This run uses the ASAP7 PDK with modified .lib files. The gates' delay, capacitance and power values were changed, so the results differ from those of the original ASAP7. The other PDK files (.lef, .gds, wire RC) are unchanged.

File: src/rtl/float_normalize_round.sv
// -----------------------------------------------------------------------------
// float_normalize_round
//   Back end of the FP adder datapath. Takes an unpacked, unnormalized sum and
//   returns a packed IEEE-754 value {sign, exp, frac}. The steps are normalize
//   (one shift per clock), round-to-nearest-even, then classify. Only one
//   operation is in flight at a time.
//
//   Ports
//     clock, resetN         rising-edge clock, asynchronous active-low reset
//     in_valid/in_ready     operand handshake (ready only while idle)
//     in_sign               result sign
//     in_exp                signed biased exponent (EXPBITS+2 bits, 2's compl.)
//     in_mant               {carry, hidden, frac[FRACBITS-1:0], G, R, S}
//     in_nan / in_inf       force quiet NaN / signed infinity (NaN wins)
//     out_valid/out_ready   result handshake, result held until accepted
//     out_float            packed {sign, exp, frac}
//     out_ovf/unf/inx       overflow, underflow (tiny and inexact), inexact
//
//   float_normalize_round_chk flags a NORM phase that runs longer than
//   MB + 2**EXPBITS cycles.
// -----------------------------------------------------------------------------
module float_normalize_round_chk #(
    parameter int CW    = 10,
    parameter int BOUND = 284
) (
    input logic          clock,
    input logic          resetN,
    input logic          in_norm_i,
    input logic [CW-1:0] norm_cnt_i
);
    localparam logic [CW-1:0] BOUND_C = CW'(BOUND);

    // Normalization has to finish within BOUND cycles of entering NORM
    norm_bound_a: assert property (@(posedge clock) disable iff (!resetN)
                                   (in_norm_i |-> (norm_cnt_i < BOUND_C)));
endmodule

module float_normalize_round #(
    parameter int EXPBITS  = 8,
    parameter int FRACBITS = 23
) (
    input  logic                       clock,
    input  logic                       resetN,
    input  logic                       in_valid,
    output logic                       in_ready,
    input  logic                       in_sign,
    input  logic [EXPBITS+1:0]         in_exp,
    input  logic [FRACBITS+4:0]        in_mant,
    input  logic                       in_nan,
    input  logic                       in_inf,
    output logic                       out_valid,
    input  logic                       out_ready,
    output logic [EXPBITS+FRACBITS:0]  out_float,
    output logic                       out_ovf,
    output logic                       out_unf,
    output logic                       out_inx
);
    localparam int MB    = FRACBITS + 5;             // internal mantissa width
    localparam int EW    = EXPBITS + 3;              // exponent plus headroom for +1 steps
    localparam int FW    = 1 + EXPBITS + FRACBITS;   // packed float width
    localparam int SW    = FRACBITS + 2;             // rounded significand incl. carry-out
    localparam int BOUND = MB + int'(32'd1 << EXPBITS);
    localparam int CW    = $clog2(BOUND) + 1;

    localparam logic signed [EW-1:0] EXP_ONE = {{(EW-1){1'b0}}, 1'b1};
    localparam logic signed [EW-1:0] EXP_MAX = {3'b000, {EXPBITS{1'b1}}};
    localparam logic [FW-1:0]        QNAN_C  = {1'b0, {EXPBITS{1'b1}}, 1'b1, {(FRACBITS-1){1'b0}}};
    localparam logic [CW-1:0]        CNT_MAX = {CW{1'b1}};
    localparam logic [CW-1:0]        CNT_ONE = {{(CW-1){1'b0}}, 1'b1};

    typedef enum logic [1:0] {
        S_IDLE  = 2'd0,
        S_NORM  = 2'd1,
        S_ROUND = 2'd2,
        S_DONE  = 2'd3
    } state_t;

    state_t                 state_q, state_d;
    logic                   sign_q;
    logic signed [EW-1:0]   exp_q;
    logic [MB-1:0]          mant_q;
    logic [CW-1:0]          norm_cnt_q;
    logic [FW-1:0]          out_float_q;
    logic                   ovf_q, unf_q, inx_q;

    logic                   in_ready_s, out_valid_s;
    logic                   special_s, mant_zero_s;
    logic signed [EW-1:0]   exp_in_s;
    logic                   carry_s, hidden_s, rsh_s, lsh_s, norm_done_s;
    logic [MB-1:0]          mant_rsh_s, mant_lsh_s;
    logic                   up_s;
    logic [SW-1:0]          sum_s;
    logic [FRACBITS:0]      sig_s;
    logic signed [EW-1:0]   exp_r_s;
    logic [EXPBITS-1:0]     field_s;
    logic [FW-1:0]          float_r_s;
    logic                   ovf_r_s, unf_r_s, inx_r_s;

    assign mant_zero_s = (in_mant == {MB{1'b0}});
    assign special_s   = in_nan | in_inf | mant_zero_s;
    assign exp_in_s    = {in_exp[EXPBITS+1], in_exp};

    // Normalization step decode: right shifts (carry, then denormal range) beat left shifts
    always_comb begin
        carry_s     = mant_q[MB-1];
        hidden_s    = mant_q[MB-2];
        rsh_s       = 1'b0;
        lsh_s       = 1'b0;
        if (carry_s || (exp_q < EXP_ONE)) begin
            rsh_s = 1'b1;
        end else if (!hidden_s && (exp_q > EXP_ONE)) begin
            lsh_s = 1'b1;
        end else begin
            rsh_s = 1'b0;
            lsh_s = 1'b0;
        end
        norm_done_s = !rsh_s && !lsh_s;
        // the bit leaving on the right folds into sticky
        mant_rsh_s  = {1'b0, mant_q[MB-1:1]} | {{(MB-1){1'b0}}, mant_q[0]};
        mant_lsh_s  = {mant_q[MB-2:0], 1'b0};
    end

    // Round-to-nearest-even, renormalize on carry-out, then classify the result
    always_comb begin
        up_s    = mant_q[2] & (mant_q[1] | mant_q[0] | mant_q[3]);
        sum_s   = {1'b0, mant_q[MB-2:3]} + {{(SW-1){1'b0}}, up_s};
        inx_r_s = |mant_q[2:0];
        field_s = {EXPBITS{1'b0}};
        if (sum_s[SW-1]) begin
            // carry-out only happens from all-ones, so the dropped bit is zero
            sig_s   = sum_s[SW-1:1];
            exp_r_s = exp_q + EXP_ONE;
        end else begin
            sig_s   = sum_s[SW-2:0];
            exp_r_s = exp_q;
        end
        ovf_r_s = (exp_r_s >= EXP_MAX);
        if (ovf_r_s) begin
            float_r_s = {sign_q, {EXPBITS{1'b1}}, {FRACBITS{1'b0}}};
            unf_r_s   = 1'b0;
            inx_r_s   = 1'b1;
        end else begin
            // hidden bit still clear means NORM stopped at exp==1: denormal or zero
            field_s   = sig_s[FRACBITS] ? exp_r_s[EXPBITS-1:0] : {EXPBITS{1'b0}};
            float_r_s = {sign_q, field_s, sig_s[FRACBITS-1:0]};
            unf_r_s   = (field_s == {EXPBITS{1'b0}}) & inx_r_s;
        end
    end

    // FSM state register
    always_ff @(posedge clock or negedge resetN) begin
        if (!resetN) begin
            state_q <= S_IDLE;
        end else begin
            state_q <= state_d;
        end
    end

    // FSM next-state logic; special operands skip straight to DONE
    always_comb begin
        state_d = state_q;
        case (state_q)
            S_IDLE: begin
                if (in_valid) begin
                    state_d = special_s ? S_DONE : S_NORM;
                end else begin
                    state_d = S_IDLE;
                end
            end
            S_NORM: begin
                if (norm_done_s) begin
                    state_d = S_ROUND;
                end else begin
                    state_d = S_NORM;
                end
            end
            S_ROUND: state_d = S_DONE;
            S_DONE: begin
                if (out_ready) begin
                    state_d = S_IDLE;
                end else begin
                    state_d = S_DONE;
                end
            end
            default: state_d = S_IDLE;
        endcase
    end

    // FSM outputs, decoded from the registered state only
    always_comb begin
        in_ready_s  = 1'b0;
        out_valid_s = 1'b0;
        case (state_q)
            S_IDLE:  in_ready_s  = 1'b1;
            S_DONE:  out_valid_s = 1'b1;
            default: begin
                in_ready_s  = 1'b0;
                out_valid_s = 1'b0;
            end
        endcase
    end

    // Datapath: capture operand, shift during NORM, register rounded result
    always_ff @(posedge clock or negedge resetN) begin
        if (!resetN) begin
            sign_q      <= 1'b0;
            exp_q       <= {EW{1'b0}};
            mant_q      <= {MB{1'b0}};
            norm_cnt_q  <= {CW{1'b0}};
            out_float_q <= {FW{1'b0}};
            ovf_q       <= 1'b0;
            unf_q       <= 1'b0;
            inx_q       <= 1'b0;
        end else begin
            case (state_q)
                S_IDLE: begin
                    if (in_valid) begin
                        sign_q     <= in_sign;
                        exp_q      <= exp_in_s;
                        mant_q     <= in_mant;
                        norm_cnt_q <= {CW{1'b0}};
                        if (special_s) begin
                            ovf_q <= 1'b0;
                            unf_q <= 1'b0;
                            inx_q <= 1'b0;
                        end
                        if (in_nan) begin
                            out_float_q <= QNAN_C;
                        end else if (in_inf) begin
                            out_float_q <= {in_sign, {EXPBITS{1'b1}}, {FRACBITS{1'b0}}};
                        end else if (mant_zero_s) begin
                            out_float_q <= {in_sign, {(FW-1){1'b0}}};
                        end
                    end
                end
                S_NORM: begin
                    if (rsh_s) begin
                        mant_q <= mant_rsh_s;
                        exp_q  <= exp_q + EXP_ONE;
                    end else if (lsh_s) begin
                        mant_q <= mant_lsh_s;
                        exp_q  <= exp_q - EXP_ONE;
                    end
                    if (norm_cnt_q != CNT_MAX) begin
                        norm_cnt_q <= norm_cnt_q + CNT_ONE;
                    end
                end
                S_ROUND: begin
                    out_float_q <= float_r_s;
                    ovf_q       <= ovf_r_s;
                    unf_q       <= unf_r_s;
                    inx_q       <= inx_r_s;
                end
                default: ;
            endcase
        end
    end

    assign in_ready  = in_ready_s;
    assign out_valid = out_valid_s;
    assign out_float = out_float_q;
    assign out_ovf   = ovf_q;
    assign out_unf   = unf_q;
    assign out_inx   = inx_q;

    float_normalize_round_chk #(
        .CW    (CW),
        .BOUND (BOUND)
    ) u_chk (
        .clock      (clock),
        .resetN     (resetN),
        .in_norm_i  (state_q == S_NORM),
        .norm_cnt_i (norm_cnt_q)
    );
endmodule

File: config.mk
export PLATFORM = asap7
export DESIGN_NAME = float_normalize_round
export DESIGN_NICKNAME = d
export VERILOG_FILES = /design/src/rtl/float_normalize_round.sv
export SDC_FILE = /design/constraint.sdc
export NUM_CORES = 1
export LEC_CHECK = 0
export ABC_AREA = 1
export ABC_CLOCK_PERIOD_IN_PS = 310
export BUFFER_PORTS_ARGS = -buffer_cell BUFx4_ASAP7_75t_R
export CORE_ASPECT_RATIO = 0.8
export CORE_MARGIN = 0.5
export CORE_UTILIZATION = 49
export CORNER = TC
export DETAILED_ROUTE_END_ITERATION = 16
export GPL_ROUTABILITY_DRIVEN = 0
export PLACE_DENSITY_LB_ADDON = 0.15
export SLEW_MARGIN = 40
export SYNTH_ARGS = -nofsm -noshare
export SYNTH_HDL_FRONTEND = slang
export SYNTH_SLANG_ARGS = --single-unit
export TC_NLDM_LIB_FILES = /design/modified/asap7sc7p5t_AO_RVT_TT_nldm_211120.lib /design/modified/asap7sc7p5t_INVBUF_RVT_TT_nldm_220122.lib /design/modified/asap7sc7p5t_OA_RVT_TT_nldm_211120.lib /design/modified/asap7sc7p5t_SIMPLE_RVT_TT_nldm_211120.lib /design/modified/asap7sc7p5t_SEQ_RVT_TT_nldm_220123.lib
export TNS_END_PERCENT = 10
File: constraint.sdc
# times in ps, capacitances in fF
create_clock -name clock -period 310 [get_ports clock]
set_input_delay 93 -clock clock [delete_from_list [all_inputs] [get_ports clock]]
set_output_delay 93 -clock clock [all_outputs]
set_load 10 [all_outputs]
File: asap7_excerpts/config.mk
# Some lines of asap7/config.mk
# A value set with ?= is a default, which the design's own settings replace.
export DONT_USE_CELLS          = *x1p*_ASAP7* *xp*_ASAP7*
export DONT_USE_CELLS          += SDF* ICG*
export IO_PLACER_H             ?= M4
export IO_PLACER_V             ?= M5
export MIN_ROUTING_LAYER       ?= M2
export MIN_CLK_ROUTING_LAYER   ?= M4
export MAX_ROUTING_LAYER       ?= M7
File: asap7_excerpts/tech.lef
# Some lines of asap7/lef/asap7_tech_1x_201209.lef
LAYER M1
  TYPE ROUTING ;
  DIRECTION VERTICAL ;
  PITCH 0.036 ;
  WIDTH 0.018 ;
END M1
LAYER M2
  TYPE ROUTING ;
  DIRECTION HORIZONTAL ;
  WIDTH 0.018 ;
  PITCH 0.045 0.036 ;
END M2
LAYER M3
  TYPE ROUTING ;
  DIRECTION VERTICAL ;
  PITCH 0.036 ;
  WIDTH 0.018 ;
END M3
LAYER M4
  TYPE ROUTING ;
  DIRECTION HORIZONTAL ;
  PITCH 0.048 ;
  WIDTH 0.024 ;
END M4
LAYER M5
  TYPE ROUTING ;
  DIRECTION VERTICAL ;
  PITCH 0.048 ;
  WIDTH 0.024 ;
END M5
LAYER M6
  TYPE ROUTING ;
  DIRECTION HORIZONTAL ;
  PITCH 0.064 ;
  WIDTH 0.032 ;
END M6
LAYER M7
  TYPE ROUTING ;
  DIRECTION VERTICAL ;
  PITCH 0.064 ;
  WIDTH 0.032 ;
  TYPE ROUTING ;
  DIRECTION VERTICAL ;
END M7
# Some lines of asap7/lef/asap7sc7p5t_28_R_1x_220121a.lef
SITE asap7sc7p5t
  CLASS CORE ;
  SIZE 0.054 BY 0.270 ;
END asap7sc7p5t
File: asap7_excerpts/setRC.tcl
# Some lines of asap7/setRC.tcl
# kohm/um and fF/um, for estimates until the routed wires are extracted.
set_layer_rc -layer M2 -resistance 4.62311E-02 -capacitance 1.84542E-01
set_layer_rc -layer M3 -resistance 3.63251E-02 -capacitance 1.53955E-01
set_layer_rc -layer M4 -resistance 2.03083E-02 -capacitance 1.89434E-01
set_layer_rc -layer M5 -resistance 1.93005E-02 -capacitance 1.71593E-01
set_layer_rc -layer M6 -resistance 1.18619E-02 -capacitance 1.76146E-01
set_layer_rc -layer M7 -resistance 1.25311E-02 -capacitance 1.47030E-01
set_wire_rc -signal -resistance 3.23151E-02 -capacitance 1.73323E-01
set_wire_rc -clock -resistance 5.13971E-02 -capacitance 1.44549E-01
File: asap7_excerpts/modified/cells.lib
/* modified .lib: these are not the original PDK's values */
/* An excerpt, not the whole library; the values are the modified ones that the flow read. Cells:
   for some kinds of gate, the type with the most instances after synthesis (run 1). It also covers
   part of the worst setup path after layout (run 1). Delay tables are given for some arcs of that
   path, cut to the rows and columns near its slews and loads. Of an arc's conditions, only those
   that set its delay on the path are kept. Further tables are examples, with their first few index
   points only. All files have the units and conditions of the first. Other cells, attributes and
   tables are omitted. */
/* /design/modified/asap7sc7p5t_AO_RVT_TT_nldm_211120.lib (modified) */
library (asap7sc7p5t_AO_RVT_TT_nldm_211120) {
  delay_model : table_lookup;
  capacitive_load_unit (1,ff);
  leakage_power_unit : "1pW";
  time_unit : "1ps";
  voltage_unit : "1V";
  input_threshold_pct_fall : 50;
  input_threshold_pct_rise : 50;
  nom_voltage : 0.7;
  output_threshold_pct_fall : 50;
  output_threshold_pct_rise : 50;
  slew_lower_threshold_pct_fall : 10;
  slew_lower_threshold_pct_rise : 10;
  slew_upper_threshold_pct_fall : 90;
  slew_upper_threshold_pct_rise : 90;
  lu_table_template (delay_template_7x7_x1) {
    variable_1 : input_net_transition;
    variable_2 : total_output_net_capacitance;
  }
  power_lut_template (power_template_7x7_x1) {
    variable_1 : input_transition_time;
    variable_2 : total_output_net_capacitance;
  }
  cell (AO21x1_ASAP7_75t_R) {
    area : 0.08748;
    leakage_power () {
      value : 65.5198;
    }
    pin (Y) {
      direction : output;
      function : "(A1 * A2) + (B)";
      timing () {
        related_pin : "A1";
        timing_sense : positive_unate;
        timing_type : combinational;
        cell_rise (delay_template_7x7_x1) {
          index_1 ("20, 40, 80");
          index_2 ("0.72, 1.44");
          values ( \
            "18.8007, 21.9073", \
            "21.8152, 24.975", \
            "26.0099, 29.2643" \
          );
        }
      }
      internal_power () {
        related_pin : "B";
        when : "(!A1 * !A2)";
        rise_power (power_template_7x7_x1) {
          index_1 ("5, 10");
          index_2 ("0.72, 1.44, 2.88");
          values ( \
            "0.0990506, 0.103023, 0.106276", \
            "0.0949738, 0.0987223, 0.102094" \
          );
        }
      }
    }
    pin (A1) {
      direction : input;
      capacitance : 0.494862;
      rise_capacitance : 0.494862;
      fall_capacitance : 0.487256;
    }
    pin (A2) {
      direction : input;
      capacitance : 0.507318;
      rise_capacitance : 0.507318;
      fall_capacitance : 0.506953;
    }
    pin (B) {
      direction : input;
      capacitance : 0.507956;
      rise_capacitance : 0.502414;
      fall_capacitance : 0.507956;
    }
  }
}
/* /design/modified/asap7sc7p5t_INVBUF_RVT_TT_nldm_220122.lib (modified) */
library (asap7sc7p5t_INVBUF_RVT_TT_nldm_211120) {
  lu_table_template (delay_template_7x7_x1) {
    variable_1 : input_net_transition;
    variable_2 : total_output_net_capacitance;
  }
  cell (BUFx2_ASAP7_75t_R) {
    area : 0.0729;
    leakage_power () {
      value : 70.9415;
    }
    pin (Y) {
      direction : output;
      function : "A";
    }
    pin (A) {
      direction : input;
      capacitance : 0.480851;
      rise_capacitance : 0.480851;
      fall_capacitance : 0.480807;
    }
  }
  cell (BUFx6f_ASAP7_75t_R) {
    area : 0.1458;
    pin (Y) {
      direction : output;
      function : "A";
      timing () {
        related_pin : "A";
        timing_sense : positive_unate;
        timing_type : combinational;
        cell_rise (delay_template_7x7_x1) {
          index_1 ("10, 20, 40");
          index_2 ("5.76, 11.52");
          values ( \
            "15.6342, 19.1688", \
            "18.3697, 21.8897", \
            "22.5683, 26.1269" \
          );
        }
      }
    }
    pin (A) {
      direction : input;
      capacitance : 1.08258;
      rise_capacitance : 1.08152;
      fall_capacitance : 1.08258;
    }
  }
  cell (INVx1_ASAP7_75t_R) {
    area : 0.04374;
    leakage_power () {
      value : 25.5794;
    }
    pin (Y) {
      direction : output;
      function : "!A";
      timing () {
        related_pin : "A";
        timing_sense : negative_unate;
        timing_type : combinational;
        cell_rise (delay_template_7x7_x1) {
          index_1 ("5, 10");
          index_2 ("0.72, 1.44, 2.88");
          values ( \
            "7.25251, 10.3333, 16.3543", \
            "9.13433, 12.1967, 18.1785" \
          );
        }
      }
    }
    pin (A) {
      direction : input;
      capacitance : 0.681921;
      rise_capacitance : 0.681921;
      fall_capacitance : 0.681612;
    }
  }
}
/* /design/modified/asap7sc7p5t_OA_RVT_TT_nldm_211120.lib (modified) */
library (asap7sc7p5t_OA_RVT_TT_nldm_211120) {
  lu_table_template (delay_template_7x7_x1) {
    variable_1 : input_net_transition;
    variable_2 : total_output_net_capacitance;
  }
  power_lut_template (power_template_7x7_x1) {
    variable_1 : input_transition_time;
    variable_2 : total_output_net_capacitance;
  }
  cell (OAI22x1_ASAP7_75t_R) {
    area : 0.1458;
    leakage_power () {
      value : 174.185;
    }
    pin (Y) {
      direction : output;
      function : "(!A1 * !A2) + (!B1 * !B2)";
      timing () {
        related_pin : "A2";
        timing_sense : negative_unate;
        timing_type : combinational;
        when : "(!A1 * B1 * !B2)";
        cell_rise (delay_template_7x7_x1) {
          index_1 ("10, 20, 40, 80");
          index_2 ("0.72, 1.44, 2.88");
          values ( \
            "8.75317, 11.0228, 15.4055", \
            "11.013, 13.3774, 17.7383", \
            "14.1301, 17.3421, 22.6445", \
            "18.587, 22.7332, 29.7832" \
          );
        }
      }
      internal_power () {
        related_pin : "B2";
        when : "(!A1 * A2 * !B1)";
        rise_power (power_template_7x7_x1) {
          index_1 ("5, 10");
          index_2 ("0.72, 1.44, 2.88");
          values ( \
            "0.371394, 0.372205, 0.373711", \
            "0.365514, 0.365656, 0.369708" \
          );
        }
      }
    }
    pin (A1) {
      direction : input;
      capacitance : 1.03816;
      rise_capacitance : 1.02259;
      fall_capacitance : 1.03816;
    }
    pin (A2) {
      direction : input;
      capacitance : 1.17195;
      rise_capacitance : 1.17195;
      fall_capacitance : 1.1701;
    }
    pin (B1) {
      direction : input;
      capacitance : 0.949386;
      rise_capacitance : 0.947757;
      fall_capacitance : 0.949386;
    }
    pin (B2) {
      direction : input;
      capacitance : 1.08814;
      rise_capacitance : 1.08814;
      fall_capacitance : 1.07311;
    }
  }
}
/* /design/modified/asap7sc7p5t_SIMPLE_RVT_TT_nldm_211120.lib (modified) */
library (asap7sc7p5t_SIMPLE_RVT_TT_nldm_211120) {
  lu_table_template (delay_template_7x7_x1) {
    variable_1 : input_net_transition;
    variable_2 : total_output_net_capacitance;
  }
  cell (AND3x1_ASAP7_75t_R) {
    area : 0.08748;
    leakage_power () {
      value : 70.532;
    }
    pin (Y) {
      direction : output;
      function : "(A * B * C)";
    }
    pin (A) {
      direction : input;
      capacitance : 0.613345;
      rise_capacitance : 0.612666;
      fall_capacitance : 0.613345;
    }
    pin (B) {
      direction : input;
      capacitance : 0.575136;
      rise_capacitance : 0.575136;
      fall_capacitance : 0.562745;
    }
    pin (C) {
      direction : input;
      capacitance : 0.574382;
      rise_capacitance : 0.574382;
      fall_capacitance : 0.560848;
    }
  }
  cell (AND4x1_ASAP7_75t_R) {
    area : 0.10206;
    pin (Y) {
      direction : output;
      function : "(A * B * C * D)";
      timing () {
        related_pin : "D";
        timing_sense : positive_unate;
        timing_type : combinational;
        cell_rise (delay_template_7x7_x1) {
          index_1 ("10, 20, 40");
          index_2 ("2.88, 5.76");
          values ( \
            "27.0646, 35.0502", \
            "28.0702, 36.0508", \
            "29.8123, 37.8109" \
          );
        }
      }
    }
    pin (A) {
      direction : input;
      capacitance : 0.618405;
      rise_capacitance : 0.617202;
      fall_capacitance : 0.618405;
    }
    pin (B) {
      direction : input;
      capacitance : 0.574622;
      rise_capacitance : 0.574622;
      fall_capacitance : 0.562816;
    }
    pin (C) {
      direction : input;
      capacitance : 0.571276;
      rise_capacitance : 0.571276;
      fall_capacitance : 0.557534;
    }
    pin (D) {
      direction : input;
      capacitance : 0.59049;
      rise_capacitance : 0.59049;
      fall_capacitance : 0.576994;
    }
  }
  cell (NAND2x1_ASAP7_75t_R) {
    area : 0.08748;
    leakage_power () {
      value : 47.4425;
    }
    pin (Y) {
      direction : output;
      function : "(!A) + (!B)";
      timing () {
        related_pin : "A";
        timing_sense : negative_unate;
        timing_type : combinational;
        cell_fall (delay_template_7x7_x1) {
          index_1 ("10, 20, 40");
          index_2 ("1.44, 2.88, 5.76");
          values ( \
            "7.2208, 9.97128, 15.4135", \
            "8.67299, 11.6079, 17.0708", \
            "10.764, 14.1947, 20.2471" \
          );
        }
      }
    }
    pin (A) {
      direction : input;
      capacitance : 0.990183;
      rise_capacitance : 0.990183;
      fall_capacitance : 0.953971;
    }
    pin (B) {
      direction : input;
      capacitance : 0.990331;
      rise_capacitance : 0.988843;
      fall_capacitance : 0.990331;
    }
  }
  cell (NOR2x1_ASAP7_75t_R) {
    area : 0.08748;
    leakage_power () {
      value : 45.1345;
    }
    pin (Y) {
      direction : output;
      function : "(!A * !B)";
      timing () {
        related_pin : "B";
        timing_sense : negative_unate;
        timing_type : combinational;
        cell_fall (delay_template_7x7_x1) {
          index_1 ("40, 80");
          index_2 ("1.44, 2.88, 5.76");
          values ( \
            "20.5531, 27.5145, 38.2135", \
            "27.2585, 36.8596, 51.1377" \
          );
        }
      }
    }
    pin (A) {
      direction : input;
      capacitance : 0.911238;
      rise_capacitance : 0.877006;
      fall_capacitance : 0.911238;
    }
    pin (B) {
      direction : input;
      capacitance : 0.925634;
      rise_capacitance : 0.925634;
      fall_capacitance : 0.923386;
    }
  }
  cell (OR3x1_ASAP7_75t_R) {
    area : 0.08748;
    pin (Y) {
      direction : output;
      function : "(A) + (B) + (C)";
      timing () {
        related_pin : "C";
        timing_sense : positive_unate;
        timing_type : combinational;
        cell_fall (delay_template_7x7_x1) {
          index_1 ("5, 10, 20");
          index_2 ("2.88, 5.76, 11.52");
          values ( \
            "33.7296, 42.993, 60.1955", \
            "34.7589, 43.9952, 61.2168", \
            "36.6119, 45.8783, 63.0999" \
          );
        }
      }
    }
    pin (A) {
      direction : input;
      capacitance : 0.508698;
      rise_capacitance : 0.508698;
      fall_capacitance : 0.506894;
    }
    pin (B) {
      direction : input;
      capacitance : 0.475633;
      rise_capacitance : 0.465899;
      fall_capacitance : 0.475633;
    }
    pin (C) {
      direction : input;
      capacitance : 0.475879;
      rise_capacitance : 0.465237;
      fall_capacitance : 0.475879;
    }
  }
  cell (OR4x1_ASAP7_75t_R) {
    area : 0.10206;
    leakage_power () {
      value : 76.3911;
    }
    pin (Y) {
      direction : output;
      function : "(A) + (B) + (C) + (D)";
    }
    pin (A) {
      direction : input;
      capacitance : 0.51271;
      rise_capacitance : 0.51271;
      fall_capacitance : 0.509548;
    }
    pin (B) {
      direction : input;
      capacitance : 0.474595;
      rise_capacitance : 0.465324;
      fall_capacitance : 0.474595;
    }
    pin (C) {
      direction : input;
      capacitance : 0.471088;
      rise_capacitance : 0.461845;
      fall_capacitance : 0.471088;
    }
    pin (D) {
      direction : input;
      capacitance : 0.48782;
      rise_capacitance : 0.477121;
      fall_capacitance : 0.48782;
    }
  }
  cell (TIEHIx1_ASAP7_75t_R) {
    area : 0.04374;
    leakage_power () {
      value : 0.622551;
    }
    pin (H) {
      direction : output;
      function : "1";
    }
  }
  cell (XOR2x2_ASAP7_75t_R) {
    area : 0.16038;
    leakage_power () {
      value : 227.33;
    }
    pin (Y) {
      direction : output;
      function : "(A * !B) + (!A * B)";
      timing () {
        related_pin : "A";
        timing_sense : positive_unate;
        timing_type : combinational;
        when : "!B";
        cell_rise (delay_template_7x7_x1) {
          index_1 ("5, 10, 20");
          index_2 ("1.44, 2.88, 5.76");
          values ( \
            "25.3091, 29.6014, 36.9577", \
            "26.6344, 30.9238, 38.28", \
            "29.092, 33.3613, 40.6919" \
          );
        }
      }
    }
    pin (A) {
      direction : input;
      capacitance : 0.966879;
      rise_capacitance : 0.881104;
      fall_capacitance : 0.966879;
    }
    pin (B) {
      direction : input;
      capacitance : 1.02063;
      rise_capacitance : 1.02063;
      fall_capacitance : 1.01255;
    }
  }
}
/* /design/modified/asap7sc7p5t_SEQ_RVT_TT_nldm_220123.lib (modified) */
library (asap7sc7p5t_SEQ_RVT_TT_nldm_220123) {
  lu_table_template (delay_template_7x7) {
    variable_1 : input_net_transition;
    variable_2 : total_output_net_capacitance;
  }
  power_lut_template (passive_power_template_7x1) {
    variable_1 : input_transition_time;
  }
  cell (DFFASRHQNx1_ASAP7_75t_R) {
    area : 0.37908;
    leakage_power () {
      value : 135.621;
    }
    pin (QN) {
      direction : output;
      function : "IQN";
      timing () {
        related_pin : "CLK";
        timing_sense : non_unate;
        timing_type : rising_edge;
        cell_rise (delay_template_7x7) {
          index_1 ("20, 40, 80");
          index_2 ("0.72, 1.44, 2.88, 5.76");
          values ( \
            "59.7481, 65.2624, 74.2995, 89.2488", \
            "65.6619, 71.1594, 80.2081, 95.1616", \
            "74.0299, 79.536, 88.5847, 103.538" \
          );
        }
      }
    }
    pin (CLK) {
      direction : input;
      capacitance : 0.513818;
      rise_capacitance : 0.513818;
      fall_capacitance : 0.511817;
      internal_power () {
        when : "(!D * !RESETN * !SETN * !QN)";
        rise_power (passive_power_template_7x1) {
          index_1 ("5, 10");
          values ( \
            "0.264344, 0.261467" \
          );
        }
      }
    }
    pin (D) {
      direction : input;
      capacitance : 0.623464;
      rise_capacitance : 0.623464;
      fall_capacitance : 0.620218;
    }
    pin (RESETN) {
      direction : input;
      capacitance : 0.821167;
      rise_capacitance : 0.821167;
      fall_capacitance : 0.81843;
    }
    pin (SETN) {
      direction : input;
      capacitance : 1.19819;
      rise_capacitance : 1.19574;
      fall_capacitance : 1.19819;
    }
    ff (IQN,IQNN) {
      clear : "!SETN";
      clocked_on : "CLK";
      next_state : "!D";
      preset : "!RESETN";
    }
  }
}
# results with the modified .lib
# After elaboration in Yosys (flattened, before gate mapping)
# Index checks and enable logic that the tools add are counted.
totals:
  input_bits: 45
  register_bits: 77
  wordCells: 78
op_classes:
  order_cmp: 3
  bitwise: 7
  addsub: 3
  muxes: 34
  eq_ne: 7
  reduce_logical: 16
ops:
  columns: ["operator", "n"]
  rows:
  - ["$mux W32", 4]
  - ["$mux W28", 3]
  - ["$pmux W32 S2", 1]
  - ["$pmux W28 S2", 1]
  - ["$mux W11", 4]
  - ["$mux W31", 1]
  - ["$logic_not A28 Y1", 1]
  - ["$or A27 B1 Y27", 1]
  - ["$add A24 B1 Y25", 1]
  - ["$mux W24", 1]
  - ["$pmux W11 S2", 1]
  - ["$add A11 B2 Y11 const B", 1]
  - ["$ge A11 B9 Y1 const B", 1]
  - ["$gt A11 B2 Y1 const B", 1]
  - ["$lt A11 B2 Y1 const B", 1]
  - ["$sub A11 B2 Y11 const B", 1]
  - ["$mux W1", 9]
  - ["$reduce_and A3 Y1", 3]
  - ["$logic_not A8 Y1", 1]
  - ["$mux W2", 4]
  - ["$mux W8", 1]
  - ["$pmux W2 S4", 1]
  - ["$pmux W1 S2", 3]
  - ["$eq A2 B2 Y1 const B", 2]
  - ["13 further kinds", 22]

# Longest topological paths before layout
# Gate-level depths: netlist (run 1).
logic_depth:
  word_depth: 10
  depth_mapped: 14
  mapped_depth_nobuf: 13

# Least setup slack after synthesis (run 1)
# Ideal clock, no wire load.
synth_path:
  kind: "register to register"
  startpoint: "register mant_q[2]"
  endpoint: "register out_float_q[23], in the netlist out_float[23]"
  stages_incl_launch_ff: 15
  setup_ps: 28.7
  n_path_buf: 1
  arrival_ps: 287.4
  path_slack_ps: -6.1
  path_cell_list: "DFFASRHQNx1 NOR2x2 AND3x1 BUFx6f NAND2x2 INVx6 NAND2x2 NAND2x1 NAND2x2 NAND3x1 OAI21x1 NAND2x2 NAND2x2 INVx6 OAI21x1"
synth_via:
  elab_chain_cells: 6
  elab_cells_between_ends: 8
synth_lines:
  columns: ["element", "line", "rtl"]
  rows:
  - ["start, declared", "81", "logic [MB-1:0] mant_q;"]
  - ["start signal, assigned", "208", "mant_q <= {MB{1'b0}};"]
  - ["start signal, assigned", "220", "mant_q <= in_mant;"]
  - ["start signal, assigned", "238", "mant_q <= mant_rsh_s;"]
  - ["$and A1 B1 Y1 *", "125", "up_s = mant_q[2] & (mant_q[1] | mant_q[0] | mant_q[3]);"]
  - ["$add A24 B1 Y25 *", "126", "sum_s = {1'b0, mant_q[MB-2:3]} + {{(SW-1){1'b0}}, up_s};"]
  - ["$mux W11 or $mux W24 (tied branches)", "129", "if (sum_s[SW-1]) begin"]
  - ["$ge A11 B9 Y1 or $mux W8 (tied branches)", "137, 144", null]
  - ["$mux W31 *", "138", "if (ovf_r_s) begin"]
  - ["$pmux W32 S2 *", "215", "case (state_q)"]
  - ["end signal, assigned", "210", "out_float_q <= {FW{1'b0}};"]
  - ["end signal, assigned", "230", "out_float_q <= {in_sign, {EXPBITS{1'b1}}, {FRACBITS{1'b0}}};"]
  - ["end signal, assigned", "232", "out_float_q <= {in_sign, {(FW-1){1'b0}}};"]
  - ["end, declared", "83", "logic [FW-1:0] out_float_q;"]
# Mark *: on every way between the ends. The rest lies on a longest branch, timed or not.
# A chain may end at the register's enable or synchronous reset.

# Final worst setup path (run 1)
layout_path:
  startpoint: "register exp_q[3]"
  endpoint: "register mant_q[9]"
layout_via:
  elab_chain_cells: 6
  elab_cells_between_ends: 11
layout_lines:
  columns: ["element", "line", "rtl"]
  rows:
  - ["start, declared", "80", "logic signed [EW-1:0] exp_q;"]
  - ["start signal, assigned", "207", "exp_q <= {EW{1'b0}};"]
  - ["start signal, assigned", "219", "exp_q <= exp_in_s;"]
  - ["start signal, assigned", "239", "exp_q <= exp_q + EXP_ONE;"]
  - ["$gt A11 B2 Y1", "111", "end else if (!hidden_s && (exp_q > EXP_ONE)) begin"]
  - ["$logic_and A1 B1 Y1", "111", null]
  - ["$mux W1", "111", null]
  - ["$mux W1", "109", "if (carry_s || (exp_q < EXP_ONE)) begin"]
  - ["$ne A3 B3 Y1 (no line)", null, null]
  - ["$reduce_and A3 Y1 (no line)", null, null]
# Several ways; a longest one is shown, not always the timed one.

# Use of the excerpt's cells after synthesis (run 1)
synth_cells_by_type:
  columns: ["lib_cell", "n", "total_area_um2"]
  rows:
  - ["INVx1", 112, 4.899]
  - ["DFFASRHQNx1", 77, 29.189]
  - ["AO21x1", 75, 6.561]
  - ["NAND2x1", 64, 5.599]
  - ["AND3x1", 58, 5.074]
  - ["OAI22x1", 54, 7.873]
  - ["NOR2x1", 52, 4.549]
  - ["BUFx2", 32, 2.333]
  - ["XOR2x2", 23, 3.689]
  - ["OR4x1", 9, 0.919]
  - ["OR3x1", 6, 0.525]
  - ["BUFx6f", 3, 0.437]
  - ["AND4x1", 3, 0.306]
  - ["TIEHIx1", 1, 0.044]
  - ["types not in the excerpt (20)", 122, 14.084]
  - ["total", 691, 86.080]

# Worst setup path after layout (run 1), arc by arc
# Extracted parasitics: loads include the wires, and delays are computed at the effective capacitance, not at the whole load.
layout_path_start:
  kind: "register to register"
  launch_clk_at_ps: 53.7
layout_arcs:
  columns: ["lib_cell", "arc", "edge_in_out", "input_wire_delay_ps", "input_transition_ps", "output_load_fF", "arc_delay_ps", "out_arrival_ps"]
  rows:
  - ["DFFASRHQNx1", "CLK to QN", "rise to rise", 0.0, 22.7, 2.18, 70.7, 124.3]
  - ["BUFx6f", "A to Y", "rise to rise", 0.1, 35.4, 6.60, 21.5, 146.0]
  - ["AND4x1", "D to Y", "rise to rise", 0.9, 13.3, 3.57, 29.1, 175.9]
  - ["NAND2x1", "A to Y", "rise to fall", 0.5, 26.4, 2.29, 11.1, 187.5]
  - ["OR3x1", "C to Y", "fall to fall", 0.2, 13.1, 3.52, 37.3, 224.9]
  - ["NAND3x2", "A to Y", "fall to rise", 0.2, 28.6, 2.99, 13.8, 239.0]
  - ["BUFx10", "A to Y", "rise to rise", 0.5, 22.5, 46.52, 28.0, 267.5]
  - ["NOR2x1", "B to Y", "rise to fall", 19.8, 73.8, 1.45, 26.2, 313.5]
  - ["OAI22x1", "A2 to Y", "fall to rise", 0.2, 28.0, 0.72, 12.2, 325.9]
  - ["AO21x1", "A1 to Y", "rise to rise", 0.1, 23.5, 1.17, 21.2, 347.2]
layout_path_end:
  arrival_ps: 347.4
  t_required_ps: 344.5
  path_slack_ps: -2.9

# results with the modified .lib
==> results of run 1 <==
sequential cells by signal, summed over array words and instances (netlist names):
signal and count:
mant_q 28, sign_q 1, state_q 2, exp_q 11, out_unf 1, out_float 32, out_ovf 1, out_inx 1
synthesized netlist by cell type (all sizes together):
master	count	area (µm²)
AND2	29	2.68
AND3	58	5.07
AND4	3	0.306
AND5	1	0.117
AO21	85	7.58
AO22	1	0.131
AOI21	6	0.700
AOI22	2	0.292
BUF	40	3.56
DFFASRHQN	77	29.2
INV	115	5.19
NAND2	69	6.33
NAND3	8	1.41
NOR2	54	4.84
OA21	15	1.53
OAI21	33	3.85
OAI22	54	7.87
OR2	1	0.0875
OR3	6	0.525
OR4	9	0.919
TIEHI	1	0.0437
XNOR2	1	0.160
XOR2	23	3.69
cell families after synthesis:
| family | Yosys count |
|---|---|
| AO/OA/AOI/OAI | 196 |
| XOR/XNOR | 24 |
| buffers and inverters | 155 |
| flip-flops | 77 |
| other | 1 |
| AND/OR/NAND/NOR | 238 |
path summary, 6_finish.rpt:
check                      slack, ps             to          start
setup / recovery                  -3      mant_q[9]       exp_q[3]
hold / removal                    43       exp_q[5]         resetN
setup reg to reg                  -3      mant_q[9]       exp_q[3]
min in group clock                57  out_float[15]  out_float[15]
max in group asynchronous        201     mant_q[17]         resetN
hold reg to reg                   57  out_float[15]  out_float[15]
power by group through the flow:
stage / Sequential [µW] / Combinational [µW] / Clock (µW)
final: 613 / 1890 / 216
after global routing: 624 / 1960 / 227
after CTS: 613 / 1880 / 218
after detailed placement: 622 / 1870 / 0
after global placement: 619 / 1860 / 0
after floorplan: 611 / 1560 / 0
metal layers:
metal / GRT usage [%] / part of all wire [%] / wire (µm) / up-vias
M4: 3.15 / 11 / 220 / 60
M2: 30.3 / 39 / 748 / 3759
M1: - / - / - / 2563
M6: 0 / 0 / 0 / 0
M7: 0 / 0 / 0 / -
M3: 23.2 / 48 / 925 / 482
M5: 2.06 / 1.7 / 33 / 0
cell type report:
cell class              count  area share (%)
repair buffers            138            13.4
clock buffers              15            2.33
tie cells                  77            3.21
multi-input cells         458            45.8
flip-flops and latches     77            27.8
inverters                 115            5.02
well taps                  86            2.39
through the flow:
stage | std cells | setup TNS (ps)
finish | 966 | -2.91
global route | 966 | -4.35
CTS | 966 | 0
detailed placement | 951 | 0
global placement | 951 | 0
floorplan | 767 | -128
cell usage in the layout, fill, tap and decap left out, drive strengths merged, types with 15 or more instances in the layout:
cell type  netlist  final
AND2            29     29
AND3            58     58
AO21            85     85
BUF             40    153
DFFASRHQN       77     77
INV            115    115
NAND2           69     69
NOR2            54     54
OA21            15     15
OAI21           33     33
OAI22           54     54
TIEHI            1     77
XOR2            23     23
critical path, delay by kind of cell (launching register included):
family          cells  cell delay (ps)
compound gates      2               33
buf+inv             2               49
flops               1               71
simple gates        5              117
what timing repair did:
item                                    in CTS  in global routing
setup buffers                                0                  0
gates resized for setup                      0                  9
endpoints found under the setup margin       0                 43
==> impl_metrics.csv, run 1 <==
group,metric,value,unit
final_layout,antenna_cells,0,
drt,ant_nets,0,
setup_path,critPathCaptureType,"flop",
final_layout,nNetsFinal,921,
setup_path,reg2regPathDepth,9,
floorplanning,die_area,203,µm²
timing,maxSlewViolCount,0,
floorplanning,io_pins,82,
final_layout,syn2layout_area_growth,21.9,%
final_layout,multiInputGateArea,48.1,µm²
pwr,p_int,1340,µW
floorplanning,die_h,12.9,µm
timing,maxSlewHeadroom,65.5,%
pwr,p_seq_share,22.5,%
cts,cts.sinks,77,
floorplanning,start_util,50.3,%
floorplanning,core-area,171,µm²
placement,place_area,102,µm²
yosys,ys_ff_latch,77,
timing,tightestPinTransition,110,ps
pwr,power_switching_share,50.7,%
yosys,syn_inst,691,
cts,clock_latency,54,ps
pwr,power.leakage,0.0474,µW
global_routing,track_usage,12.0,%
drt,routed_via_density,7.11,
yosys,synthXorXnorAreaFrac,4.47,%
pwr,irDropWorstVdd,12.3,mV
cts,holdBufCountCts,0,
floorplanning,rows,43,
timing,fin_crit,313,ps
final_layout,fill_cells,972,
drt,vias,6864,
pwr,p_clk_share,7.9,%
status,status,"complete, but fails checks",
global_routing,grt_pass1_wl,3090,µm
pwr,power.total,2720,µW
setup_path,critPathLaunchType,"flop",
final_layout,design_area,105,µm²
pwr,p_sw,1380,µW
final_layout,regArea,29.2,µm²
setup_path,critPathKind,"reg2reg",
setup_path,slowest_stage,"DFFASRHQNx1",
timing,fmax,3.20,GHz
pwr,comb_power_share,69.5,%
job,max-cap-violations,0,
drt,drc,0,
cts,h-tree-depth,3,
setup_path,crit_fanout,53,
setup_path,worstPathArrival,347,ps
yosys,yosysSeqAreaShare,33.9,%
cts,cts-root-buf,"BUFx4",
placement,dp_hpwl,1470,µm
timing,grt_setup_unrepaired,"true",
timing,hold_viol,0,
drt,wire_per_inst,1.99,µm
cts,cts_buffers,9,
yosys,syn_area_per_cell,0.125,µm²
yosys,synth-adder-area-share,0,%
timing,setup_slack,-2.91,ps
floorplanning,die_w,15.8,µm
setup_path,critical_path.max_stage_delay,71,ps
timing,fin_hold_ws,43.0,ps
placement,pre_cts_ws,5.69,ps
timing,fin_crit_sh,101,%
final_layout,final_layout_size_suffix_gt1_share,27.7,%
yosys,synth_cell_types,34,
final_layout,fin_util,61.3,%
status,violations,"setup timing",
min_path,hold_path_class,"in2async",
yosys,synthSimpleGateAreaFrac,25.9,%
global_routing,grt_pass1_vias,6229,
setup_path,worstPathRequired,344,ps
pwr,power_density,25900,mW/mm²
yosys,synth_compound_area_share,25.5,%
cts,cts.clk_slew.worst_paths,23,ps
global_routing,grt_max_degree,54,
yosys,synthesis.area,86.1,µm²
cts,cts_tree,"done",
cts,cts_buffer_depth,2,
timing,clock_skew,4.10,ps
timing,setup_viol,1,
yosys,synth_comb_area_leader,"simple AND/OR/NAND/NOR gates",
drt,routed_wl,1930,µm
setup_path,crit_chain,"BUFx6f, AND4x1, NAND2x1, OR3x1, NAND3x2, BUFx10, NOR2x1, OAI22x1, AO21x1",
drt,first_iter_violations,108,
drt,dr.pass1.iters,4,
yosys,ys_warn_count,1,
global_routing,grt_overflow,0,
placement,io_buffers,81,
Power figures use the tool's default switching activity.
==> run 2: changes to the inputs <==
SETUP_SLACK_MARGIN = 10.0   (was unset)
# results with the modified .lib
==> run 2 against run 1 <==
  * Register-to-register slack improved by 12 ps
  * Worst setup slack improved by 12 ps
  * Sequential share of layout area fell by 0.59 points
  * First-iteration DRC count fell by 24%
  * Largest power group unchanged
  * Clock power barely moved
  * Global-route usage barely moved
  * Non-clock buffer count rose by 21
  * Cell area rose by 2.2%
  * Routed wire length rose by 1.9%
  * Sequential power fell by 0.8%
  * Die area did not move
  * The run now ends clean
  * Utilization rose by 1.3 points
==> impl_metrics.csv, run 2 (same netlist as run 1, synthesis figures left out) <==
group,metric,value,unit
global_routing,grtUsagem3,23.2,%
final_layout,syn2layout_area_growth,24.5,%
global_routing,use_m4,3.15,%
cts,cts_buffer_depth,2,
timing,clock_skew,4.16,ps
drt,routed_via_density,7.01,
drt,dr.pass1.iters,3,
placement,dp_hpwl,1470,µm
setup_path,critical_path.max_stage_delay,68,ps
global_routing,grt_overflow,0,
global_routing,grt_busiest_layer,"M2",
pwr,p_seq_share,22.0,%
drt,routed_wl,1960,µm
cts,cts-root-buf,"BUFx4",
final_layout,final_common_cell,"INVx1",
floorplanning,die_w,15.8,µm
drt,drc,0,
timing,fin_crit,301,ps
timing,maxSlewViolCount,0,
setup_path,reg2regPathDepth,9,
pwr,p_clk_share,7.8,%
pwr,p_sw,1390,µW
global_routing,grt_pass1_vias,6236,
cts,cts.clk_slew.worst_paths,22,ps
global_routing,grt_pass1_wl,3090,µm
setup_path,critPathLaunchType,"flop",
final_layout,antenna_cells,0,
cts,clock_latency,54,ps
status,status,"complete, no violations",
timing,fin_crit_sh,97.2,%
global_routing,track_usage,12.0,%
drt,first_iter_violations,82,
timing,grt_setup_unrepaired,"true",
final_layout,fin_util,62.6,%
final_layout,mostFrequentLayoutCells,"INVx1, BUFx4, DFFASRHQNx1, TIEHIx1, AO21x1",
placement,io_buffers,81,
cts,h-tree-depth,3,
drt,vias,6921,
setup_path,critPathCaptureType,"flop",
floorplanning,rows,43,
setup_path,crit_fanout,53,
timing,hold_viol,0,
setup_path,r2r_slack,9,ps
cts,cts.sinks,77,
timing,fmax,3.32,GHz
pwr,comb_power_share,70.2,%
pwr,power_density,25800,mW/mm²
timing,fin_hold_ws,42.4,ps
timing,setup_viol,0,
cts,cts_tree,"done",
floorplanning,core-area,171,µm²
floorplanning,die_h,12.9,µm
final_layout,fill_cells,976,
pwr,irDropWorstVdd,11.4,mV
timing,maxSlewHeadroom,64.7,%
floorplanning,io_pins,82,
final_layout,final_layout_size_suffix_gt1_share,29.8,%
setup_path,r2r_start,"exp_q[2]",
floorplanning,start_util,50.3,%
final_layout,nNetsFinal,943,
cts,cts_buffers,9,
drt,ant_nets,0,
global_routing,m2_usage,30.3,%
setup_path,slowest_stage,"DFFASRHQNx1",
setup_path,critPathKind,"reg2reg",
cts,holdBufCountCts,0,
global_routing,grt_max_degree,54,
setup_path,r2r_end,"mant_q[0]",
floorplanning,die_area,203,µm²
min_path,hold_path_class,"in2async",
timing,tightestPinTransition,113,ps
pwr,p_int,1370,µW
pwr,power.leakage,0.0492,µW
pwr,power.total,2760,µW
drt,wire_per_inst,1.99,µm
setup_path,crit_chain,"BUFx6f, AND4x2, NAND2x1, OR3x1, NAND3x2, BUFx12f, AND2x2, AO22x1, AO21x1",
placement,pre_cts_ws,5.69,ps
setup_path,worstPathRequired,345,ps
job,max-cap-violations,0,
setup_path,worstPathArrival,336,ps
pwr,power_switching_share,50.4,%
timing,setup_slack,8.72,ps
final_layout,largest_register_ffs,32,
[run 2: final cells by class]
cell class	count	area [µm²]	area share, %
repair buffers	159	16.0	14.9
flip-flops and latches	77	29.2	27.2
multi-input cells	459	48.4	45.2
inverters	115	5.26	4.91
tie cells	77	3.37	3.14
well taps	86	2.51	2.34
clock buffers	15	2.45	2.29
[run 2: how the worst max path moves through the flow]
stage / from / to / cells after the start
floorplan: mant_q[2] / out_float[0] / 14
global placement: exp_q[3] / mant_q[9] / 10
detailed placement: exp_q[3] / mant_q[9] / 10
CTS: exp_q[1] / out_float[18] / 13
global route: exp_q[3] / mant_q[0] / 9
finish: exp_q[2] / mant_q[0] / 9
[run 2: per-stage QoR]
step,instances,setup TNS [ps],cell area [µm²]
floorplan,767,-128,89.4
global placement,951,0,102
detailed placement,951,0,102
CTS,968,0,105
global route,988,0,107
finish,988,0,107
[run 2: layer usage]
metal | wire length, µm | vias to the layer above
M7 | 0 | -
M6 | 0 | 0
M5 | 35 | 0
M4 | 220 | 59
M3 | 956 | 489
M2 | 750 | 3765
M1 | - | 2608
[run 2: worst max-delay path: cells and delay by family (launching register included)]
| kind | cells | cell delay, ps |
|---|---|---|
| AO/OA/AOI/OAI | 2 | 39 |
| buffers and inverters | 2 | 44 |
| flip-flops | 1 | 68 |
| AND/OR/NAND/NOR | 5 | 112 |
[run 2: timing repair]
item / in CTS / in global routing
setup buffers: 2 / 19
pin swaps: 0 / 7
cloned: 0 / 1
resized for setup: 2 / 12
endpoints found under the setup margin: 40 / 56
[run 2: power by group through the flow]
stage / clock, µW / combinational [µW] / sequential (µW)
2_1_floorplan: 0 / 1560 / 611
3_3_place_gp: 0 / 1860 / 619
3_5_place_dp: 0 / 1870 / 622
4_1_cts: 218 / 1880 / 613
5_1_grt: 227 / 2020 / 619
6_report: 216 / 1940 / 608
